[config.mk]
export PLATFORM = asap7
export DESIGN_NAME = serial_adder
export DESIGN_NICKNAME = d
export VERILOG_FILES = /design/src/rtl/serial_adder_pkg.sv /design/src/rtl/serial_adder_fa_cell.sv /design/src/rtl/serial_adder.sv
export SDC_FILE = /design/constraint.sdc
export NUM_CORES = 1
export LEC_CHECK = 0
export ABC_AREA = 1
export BUFFER_PORTS_ARGS = -buffer_cell BUFx2_ASAP7_75t_R
export CAP_MARGIN = 30
export CORE_ASPECT_RATIO = 1.75
export CORE_UTILIZATION = 40
export CORNER = BC
export CTS_CLUSTER_DIAMETER = 15
export DETAILED_ROUTE_END_ITERATION = 12
export PLACE_DENSITY = 0.75
export SLEW_MARGIN = 20
export SYNTH_ARGS = -nofsm -noshare
export SYNTH_HDL_FRONTEND = slang
export SYNTH_HIERARCHICAL = 1
export SYNTH_MINIMUM_KEEP_SIZE = 0
export SYNTH_SLANG_ARGS = --single-unit
[constraint.sdc]
# times in ps, capacitances in fF
create_clock -name clk -period 130 [get_ports clk]
set_input_delay 6.5 -clock clk [delete_from_list [all_inputs] [get_ports clk]]
set_output_delay 6.5 -clock clk [all_outputs]
set_load 3 [all_outputs]
[src/rtl/serial_adder_pkg.sv]
// serial_adder_pkg
// Shared definitions for the bit-serial adder/subtractor.
//   state_t        : FSM state encoding (IDLE / RUN / DONE)
//   DEFAULT_WIDTH  : default operand/result width in bits
package serial_adder_pkg;

    typedef enum logic [1:0] {
        IDLE = 2'b00,
        RUN  = 2'b01,
        DONE = 2'b10
    } state_t;

    localparam int DEFAULT_WIDTH = 8;

endpackage

[src/rtl/serial_adder_fa_cell.sv]
// fa_cell
// Single-bit gate-level full adder, kept generic so multi-bit adders can
// instantiate it unchanged.
// Ports:
//   a, b, cin : input bits
//   sum       : a ^ b ^ cin
//   c         : carry out
module fa_cell (
    input  logic a,
    input  logic b,
    input  logic cin,
    output logic sum,
    output logic c
);

    logic p;

    assign p   = a ^ b;
    assign sum = p ^ cin;
    assign c   = (a & b) | (cin & p);

endmodule

[src/rtl/serial_adder.sv]
// serial_adder
// Bit-serial adder/subtractor. One bit per clock, LSB first, through a single
// full-adder cell. An operation takes exactly WIDTH edges from the accepting
// edge to the done pulse.
// Ports:
//   clk      : clock, rising edge
//   rst      : asynchronous active-high reset
//   start    : request a new operation (sampled in IDLE or DONE only)
//   a, b     : operands, captured at the accepting edge
//   cin      : carry-in for add mode (ignored when subtracting)
//   sub      : 0 = a + b + cin, 1 = a - b
//   busy     : high while the operation runs
//   done     : one-cycle pulse, results valid
//   sum      : result, held until the next accepted start
//   cout     : carry-out (add) / not-borrow (subtract)
//   overflow : two's-complement signed overflow
// Handshake: start is a request that is only looked at when busy is low;
// acceptance is visible as busy rising the following cycle. done marks the
// single cycle where results are first valid; they stay valid afterwards.
module serial_adder
    import serial_adder_pkg::*;
#(
    parameter int WIDTH = DEFAULT_WIDTH
) (
    input  logic             clk,
    input  logic             rst,
    input  logic             start,
    input  logic [WIDTH-1:0] a,
    input  logic [WIDTH-1:0] b,
    input  logic             cin,
    input  logic             sub,
    output logic             busy,
    output logic             done,
    output logic [WIDTH-1:0] sum,
    output logic             cout,
    output logic             overflow
);

    localparam int CW = $clog2(WIDTH + 1);

    state_t           state;
    logic [WIDTH-1:0] a_sh;
    logic [WIDTH-1:0] b_sh;
    logic             carry;
    logic [CW-1:0]    cnt;
    logic             fa_sum;
    logic             fa_c;
    logic             last_bit;

    fa_cell u_fa (
        .a   (a_sh[0]),
        .b   (b_sh[0]),
        .cin (carry),
        .sum (fa_sum),
        .c   (fa_c)
    );

    // cnt counts bits already processed; the MSB is handled when cnt == WIDTH-1.
    assign last_bit = (cnt == CW'(WIDTH - 1));

    always_ff @(posedge clk or posedge rst) begin
        if (rst) begin
            state    <= IDLE;
            a_sh     <= '0;
            b_sh     <= '0;
            carry    <= 1'b0;
            cnt      <= '0;
            busy     <= 1'b0;
            done     <= 1'b0;
            sum      <= '0;
            cout     <= 1'b0;
            overflow <= 1'b0;
        end else begin
            case (state)
                IDLE, DONE: begin
                    done <= 1'b0;
                    if (start) begin
                        a_sh  <= a;
                        // Subtraction is a + ~b + 1: complement b, seed carry with 1.
                        b_sh  <= sub ? ~b : b;
                        carry <= sub ? 1'b1 : cin;
                        cnt   <= '0;
                        busy  <= 1'b1;
                        state <= RUN;
                    end else begin
                        state <= IDLE;
                    end
                end
                RUN: begin
                    a_sh  <= {1'b0, a_sh[WIDTH-1:1]};
                    b_sh  <= {1'b0, b_sh[WIDTH-1:1]};
                    carry <= fa_c;
                    cnt   <= cnt + CW'(1);
                    sum   <= {fa_sum, sum[WIDTH-1:1]};
                    if (last_bit) begin
                        state    <= DONE;
                        busy     <= 1'b0;
                        done     <= 1'b1;
                        cout     <= fa_c;
                        // carry register still holds the carry into the MSB here.
                        overflow <= fa_c ^ carry;
                    end
                end
                default: begin
                    state <= IDLE;
                    busy  <= 1'b0;
                    done  <= 1'b0;
                end
            endcase
        end
    end

endmodule

==> results of run 1 <==
==> cell usage after synthesis (2+ instances only) <==
cell type    count  area, um^2
NAND2x1         23        2.01
INVx3            3       0.219
NAND3x1         16        2.57
OR2x2            2       0.175
AOI21x1          4       0.467
NAND2x2          2       0.292
DFFASRHQNx1     34        12.9
INVx1           32        1.40
BUFx6f           3       0.437
XOR2x2           7        1.12
AOI22x1          8        1.17
BUFx2            2       0.146
NOR2x1          14        1.22
AO21x1          11       0.962
XNOR2x2          2       0.321
OAI21x1         12        1.40
==> metrics by stage <==
| step | TNS [ps] | utilization, % | power [mW] |
|---|---|---|---|
| finish | -342 | 59.0 | 2.52 |
| detailed placement | -394 | 52.6 | 2.12 |
| global route | -468 | 59.0 | 2.61 |
| CTS | -322 | 58.3 | 2.48 |
| global placement | -341 | 52.6 | 2.10 |
| floorplan | -431 | - | 1.83 |
==> placed cells by master, fill, tap and decap left out, drive strengths merged, types with 2 or more instances in the layout <==
cell       count
AO21          12
AOI21          4
AOI22          8
BUF          102
DFFASRHQN     34
INV           38
NAND2         25
NAND3         16
NOR2          15
OAI21         12
OR2            2
TIEHI         34
XNOR2          2
XOR2           7
==> registers in the layout (all words and copies together), names as in the netlist <==
| signal | flops |
|---|---|
| carry | 1 |
| b_sh | 8 |
| cnt | 4 |
| state | 2 |
| sum | 8 |
| a_sh | 8 |
| overflow | 1 |
| cout | 1 |
| busy | 1 |
==> what timing repair did <==
| action | CTS | global route |
|---|---|---|
| hold endpoints to repair | 52 | 1 |
| setup endpoints to repair | 34 | 38 |
| gates resized for setup | 15 | 3 |
| setup buffers | 2 | 4 |
| cloned | 2 | 0 |
| pin swaps | 6 | 6 |
| hold buffers | 31 | 1 |
==> metal layers <==
metal	up-vias	global-route usage, %	wire length (um)
M5	0	2.63	19
M7	-	0	0
M6	0	0	0
M4	22	2.59	35
M3	74	13.2	280
M1	797	-	-
M2	1103	12.3	173
==> path summary, 6_finish.rpt <==
path                       startpoint       to  slack (ps)
max                          state[0]    carry         -14
min                              a[3]  a_sh[3]           1
max reg2reg                  state[0]    carry         -14
min reg2reg                   a_sh[4]  a_sh[4]          38
max in group asynchronous         rst  a_sh[1]          93
min in group asynchronous         rst  b_sh[4]          11
==> logic make-up after synthesis <==
group                      synth area share (%)
xor gates and xnor gates                   5.11
buffers and inverters                      10.1
DFF                                        45.6
and+or+nand+nor                            23.3
adders and majority gates                 0.722
AOI/OAI and AO/OA                          15.0
other                                     0.155
==> cell type report <==
| class | instances | area (um^2) | share of cell area [%] |
|---|---|---|---|
| Clock buffer | 6 | 0.685 | 1.70 |
| Inverter | 38 | 1.91 | 4.74 |
| Multi-Input combinational cell | 107 | 12.8 | 31.7 |
| Sequential cell | 34 | 12.9 | 32.0 |
| Tap cell | 80 | 2.33 | 5.79 |
| Tie cell | 34 | 1.49 | 3.69 |
| Timing Repair Buffer | 96 | 8.21 | 20.4 |
==> tightest hold or removal path: cells and delay by family <==
family                 cells  cell delay, ps
AOI/OAI and AO/OA          2              12
buffers and inverters      3              35
==> report_power, final <==
group | switching [mW] | internal [mW] | leakage, nW | total, mW
Sequential | 0.109 | 0.624 | 3.80 | 0.733
Clock | 0.123 | 0.127 | 0.533 | 0.250
Combinational | 0.834 | 0.701 | 16.0 | 1.53
Total | 1.07 | 1.45 | 20.4 | 2.52
==> results.md, run 1 <==
* Skew-Pair Late Insertion Delay at 41 ps
* Core area at approximately 70 um^2
* Crit path cell chain: BUFx6f > NAND2x2 > INVx3 > NOR2x2 > INVx6 > OAI21x1
* Total iterations of the first detailed-routing run at 3
* Die area at between 100 and 150 um^2
* CP Max Fanout at 10
* Worst reg2reg path depth at 6
* Mapped Cells at 187
* Final setup viols at 35
* Hold violation total from the final report at 0
* Crit path time final at 144 ps
* Reg clk slew, reported paths at ~15 ps
* Mean Syn Cell Area at around 0.15 um^2
* Clock Tree Root: BUFx4
* Max Root-Sink Buffers at 2
* Placement-stage cell area at 35.9 um^2
* Share of layout cells above drive strength 1 at between 40% and 50%
* Period utilization at 111%
* Synth-to-Final Area Change at 42.6%
* Hold slack at 1.26 ps
* Worst path required time at between 150 and 200 ps
* Leakage Power at a little over 20 nW
* Number of diodes at 0
* Wire per inst at roughly 1.3 um
* Power Dens Cells at approximately 62,000 mW/mm^2
* Crit path largest cell delay at ~46 ps
* Violated checks: setup timing
* Clk_skew at about 2.4 ps
* Pin count of the biggest net entering global routing at 35
* Grt total ovfl at 0
* Post-Syn Area at between 20 and 30 um^2
* # IOs at 33
* Post-DRT Antenna Nets at 0
* Slowest CP cell: DFFASRHQNx1
* Slew HR at 73.9%
* Sequential-to-total area share from yosys stat at 45.6%
* Yosys warns at 33
* CP top delay family: flip-flops
* Crit path depth at 6
* Post-route cell area at between 40 and 50 um^2
* Hpwl dp at around 370 um
* Peak supply drop at between 0.01 and 0.015 V
* Inst Count DP at between 300 and 400
* Fmax at roughly 6900 MHz
* Worst Hold Class: in -> reg
* Filler-free cell count of the finished design at a little under 400
* CP arrival at approximately 170 ps
* RSZ-0062 raised after global routing: yes
* WS Path Type: reg -> reg
* Max-Cap Viols at 0
* Clock sink count at 34
* CP Launch Type: register
* Initial DRC Count at 17
* Final slew viol count at 0
* Total GRT Usage at 6.27%
* Post-synth top flop: DFFASRHQNx1
* Worst Setup Slack, final at -14.5 ps
* Placement Setup Slack at -16.3 ps
* Routed Wire Length at slightly above 500 um
* Num CTS Buffers at 5
* Initial Util at roughly 41%
* H-Tree Depth at 2
* Layout Nets at between 300 and 400
* First-pass GRT wire length at 878 um
* Via count at about 2,000
* Post-synthesis async set-or-reset flop share at 100%
* Number of port buffers at 32
* Vias in the first global route at 1,998
* Fill cell count at 352
* Post-synthesis register bit count at 34
* Outcome: complete, but fails checks
* Yosys cell types at 28
* WP buf/inv at 3
* Site Rows at 40
* Die X at 8.35 um
* Worst-margin pin slew at 83.6 ps
* Drt drc at 0
* Die span in y at ~13 um
* WHS Path Cells at 5
* Setup crit end kind: register
* CTS tree: built
* Routability cong. at around 0.5
* Drt via density at around 5.1
Note: power is estimated with default switching activity, not from simulation.
==> inputs of run 2 (changes only) <==
--- a/config.mk
+++ b/config.mk
@@ -12,4 +12,5 @@
 export CORE_UTILIZATION = 40
 export CORNER = BC
+export CTS_BUF_LIST = BUFx2_ASAP7_75t_R
 export CTS_CLUSTER_DIAMETER = 15
 export DETAILED_ROUTE_END_ITERATION = 12
==> constraint.sdc (replaced) <==
# times in ps, capacitances in fF
create_clock -name clk -period 130 [get_ports clk]
set_input_delay 6.5 -clock clk [delete_from_list [all_inputs] [get_ports clk]]
set_output_delay 6.5 -clock clk [all_outputs]
set_load 2 [all_outputs]
==> run 2 against run 1 <==
  * The flow still finishes with violations (setup timing)
  * Cell count did not move
  * Sequential power barely moved
  * Critical path depth did not move
  * Die area did not move
  * First-iteration DRC count rose by 65%
  * Worst setup slack improved by 0.22 ps
  * Maximum frequency rose by 0.16%
  * Via count fell by 1.4%
  * Routed wire length fell by 2.2%
  * Non-clock buffer count fell by 3
==> results.md, run 2 (synthesis gave the netlist of run 1 again) <==
* Die X at 8.35 um (unchanged)
* Core area at 68.2 um^2 (unchanged)
* Power Dens Cells at 60,000 mW/mm^2 (was 62,500 mW/mm^2)
* Final slew viol count at 0 (unchanged)
* Number of diodes at 0 (unchanged)
* Die area at 110 um^2 (unchanged)
* Clk_skew at 3.49 ps (was 2.43 ps)
* Via count at 1,969 (was 1,996)
* Site Rows at 40 (unchanged)
* Worst reg2reg path depth at 6 (unchanged)
* Pin count of the biggest net entering global routing at 35 (unchanged)
* Slowest CP cell: DFFASRHQNx1 (unchanged)
* CP Launch Type: register (unchanged)
* Worst-margin pin slew at 76.4 ps (was 83.6 ps)
* Reg clk slew, reported paths at 24 ps (was 15 ps)
* M4 Use GR at 2.36% (was 2.59%)
* M2 Track Usage GR at 11.4% (was 12.3%)
* Slew HR at 76.1% (was 73.9%)
* Outcome: complete, but fails checks (unchanged)
* DR WL M3 at 265 um (was 280 um)
* Peak supply drop at 0.0121 V (was 0.0120 V)
* Most frequent cells in the layout: BUFx2 (70), DFFASRHQNx1 (34), TIEHIx1 (34) (was BUFx2 (61), DFFASRHQNx1 (34), TIEHIx1 (34))
* Routability cong. at 0.510 (was 0.514)
* Routed Wire Length at 498 um (was 509 um)
* Crit path launch: state[0] (unchanged)
* Hpwl dp at 366 um (was 371 um)
* Setup slack, reg-to-reg at -14 ps (about the same)
* Reg-to-Reg End: a_sh[1] (was carry)
* Initial DRC Count at 28 (was 17)
* Worst Hold Class: in -> async (was in -> reg)
* Fmax at 6930 MHz (was 6920 MHz)
* Tot Pwr at 2.38 mW (was 2.52 mW)
* H-Tree Depth at 2 (unchanged)
* Grt total ovfl at 0 (unchanged)
* Drt via density at 4.98 (was 5.05)
* Crit path to: a_sh[1] (was carry)
* Synth-to-Final Area Change at 40.2% (was 42.6%)
* CP arrival at 169 ps (was 171 ps)
* Total GRT Usage at 6.05% (was 6.27%)
* Filler-free cell count of the finished design at 395 (unchanged)
* Wire per inst at 1.26 um (was 1.29 um)
* WS Path Type: reg -> reg (unchanged)
* Vias in the first global route at 1,965 (was 1,998)
* Crit path time final at 144 ps (about the same)
* # IOs at 33 (unchanged)
* WL M2 at 167 um (was 173 um)
* Clock sink count at 34 (unchanged)
* Number of port buffers at 32 (unchanged)
* Inst Count DP at 347 (was 349)
* Drt drc at 0 (unchanged)
* Worst Setup Slack, final at -14.3 ps (was -14.5 ps)
* Violated checks: setup timing (unchanged)
* Reg2Reg Launch Point: state[0] (unchanged)
* Post-DRT Antenna Nets at 0 (unchanged)
* M4 WL at 39 um (was 35 um)
* GRT busiest layer: M3 (unchanged)
* RSZ-0062 raised after global routing: yes (unchanged)
* Share of layout cells above drive strength 1 at 40.6% (was 41.3%)
* Clock Tree Root: BUFx2 (was BUFx4)
* Die span in y at 13.1 um (unchanged)
* First-pass GRT wire length at 847 um (was 878 um)
* Setup crit end kind: register (unchanged)
* Grt M3 use at 12.8% (was 13.2%)
* Leakage Power at 19.6 nW (was 20.4 nW)
* Num CTS Buffers at 5 (unchanged)
* Util after Layout at 58.1% (was 59.0%)
* Total iterations of the first detailed-routing run at 2 (was 3)
* Final setup viols at 34 (was 35)
* Max Root-Sink Buffers at 2 (unchanged)
* Largest regs: a_sh x8, b_sh x8, sum x8 (unchanged)
* Layout Nets at 336 (was 338)
* Most common cell after layout, fill and taps aside: BUFx2 (unchanged)
* Crit path cell chain: BUFx6f > NAND2x2 > INVx3 > NOR2x2 > INVx4 > OAI21x1 (was BUFx6f > NAND2x2 > INVx3 > NOR2x2 > INVx6 > OAI21x1)
* CP Max Fanout at 6 (was 10)
* CTS tree: built (unchanged)
* Period utilization at 111% (about the same)
* Skew-Pair Late Insertion Delay at 39 ps (was 41 ps)
* Max-Cap Viols at 0 (unchanged)
* Crit path largest cell delay at 48 ps (was 46 ps)
* Worst path required time at 155 ps (was 156 ps)
* Initial Util at 41.4% (unchanged)
* Hold violation total from the final report at 0 (unchanged)
-- run 2: worst min-delay path by stage --
stage / endpoint
after floorplan: a_sh[0]
after global placement: a_sh[1]
after detailed placement: a_sh[0]
after CTS: a_sh[4]
after global routing: sum[0]
final: sum[0]
-- run 2: worst max-delay path: cells and delay by family, from the launching register on --
| kind | cells | cell delay (ps) |
|---|---|---|
| simple gates | 2 | 30 |
| flops | 1 | 48 |
| compound gates | 1 | 10 |
| buf+inv | 3 | 39 |
-- run 2: metrics by stage --
step / instance area (um^2) / TNS [ps] / hold slack (ps) / setup WS (ps)
after floorplan: 29.7 / -429 / 6.49 / -15.2
after global placement: 35.6 / -303 / 19.6 / -11.8
after detailed placement: 35.6 / -348 / 20.0 / -13.7
after CTS: 39.0 / -351 / 0.0719 / -13.6
after global routing: 39.6 / -460 / 0.385 / -17.6
final: 39.6 / -334 / 0.798 / -14.3
-- run 2: layout make-up --
class                      count  area [um^2]
clock buffer                   6        0.437
timing repair inverter         1       0.0875
tap                           80         2.33
clock inverter                 2        0.117
tie                           34         1.49
multi-input combinational    107         12.7
fill                         359         28.6
timing repair buffer          93         7.67
sequential                    34         12.9
inverter                      38         1.94
-- run 2: where the power goes --
group | total, mW | switching (mW) | internal, mW
clock network | 0.199 | 0.132 | 0.0666
registers | 0.733 | 0.112 | 0.621
logic | 1.44 | 0.792 | 0.652
-- run 2: timing repair --
| item | CTS | global route |
|---|---|---|
| hold buffers | 31 | 2 |
| hold endpoints to repair | 51 | 2 |
| setup buffers | 1 | 3 |
| pin swaps | 5 | 3 |
| endpoints found under the setup margin | 34 | 35 |
| cloned | 3 | 0 |
| gates resized for setup | 8 | 4 |
-- run 2: routing by layer --
layer,vias to the layer above,share of wire (%)
M1,794,-
M2,1065,34
M3,85,53
M4,25,7.8
M5,0,5.2
M6,0,0
M7,-,0
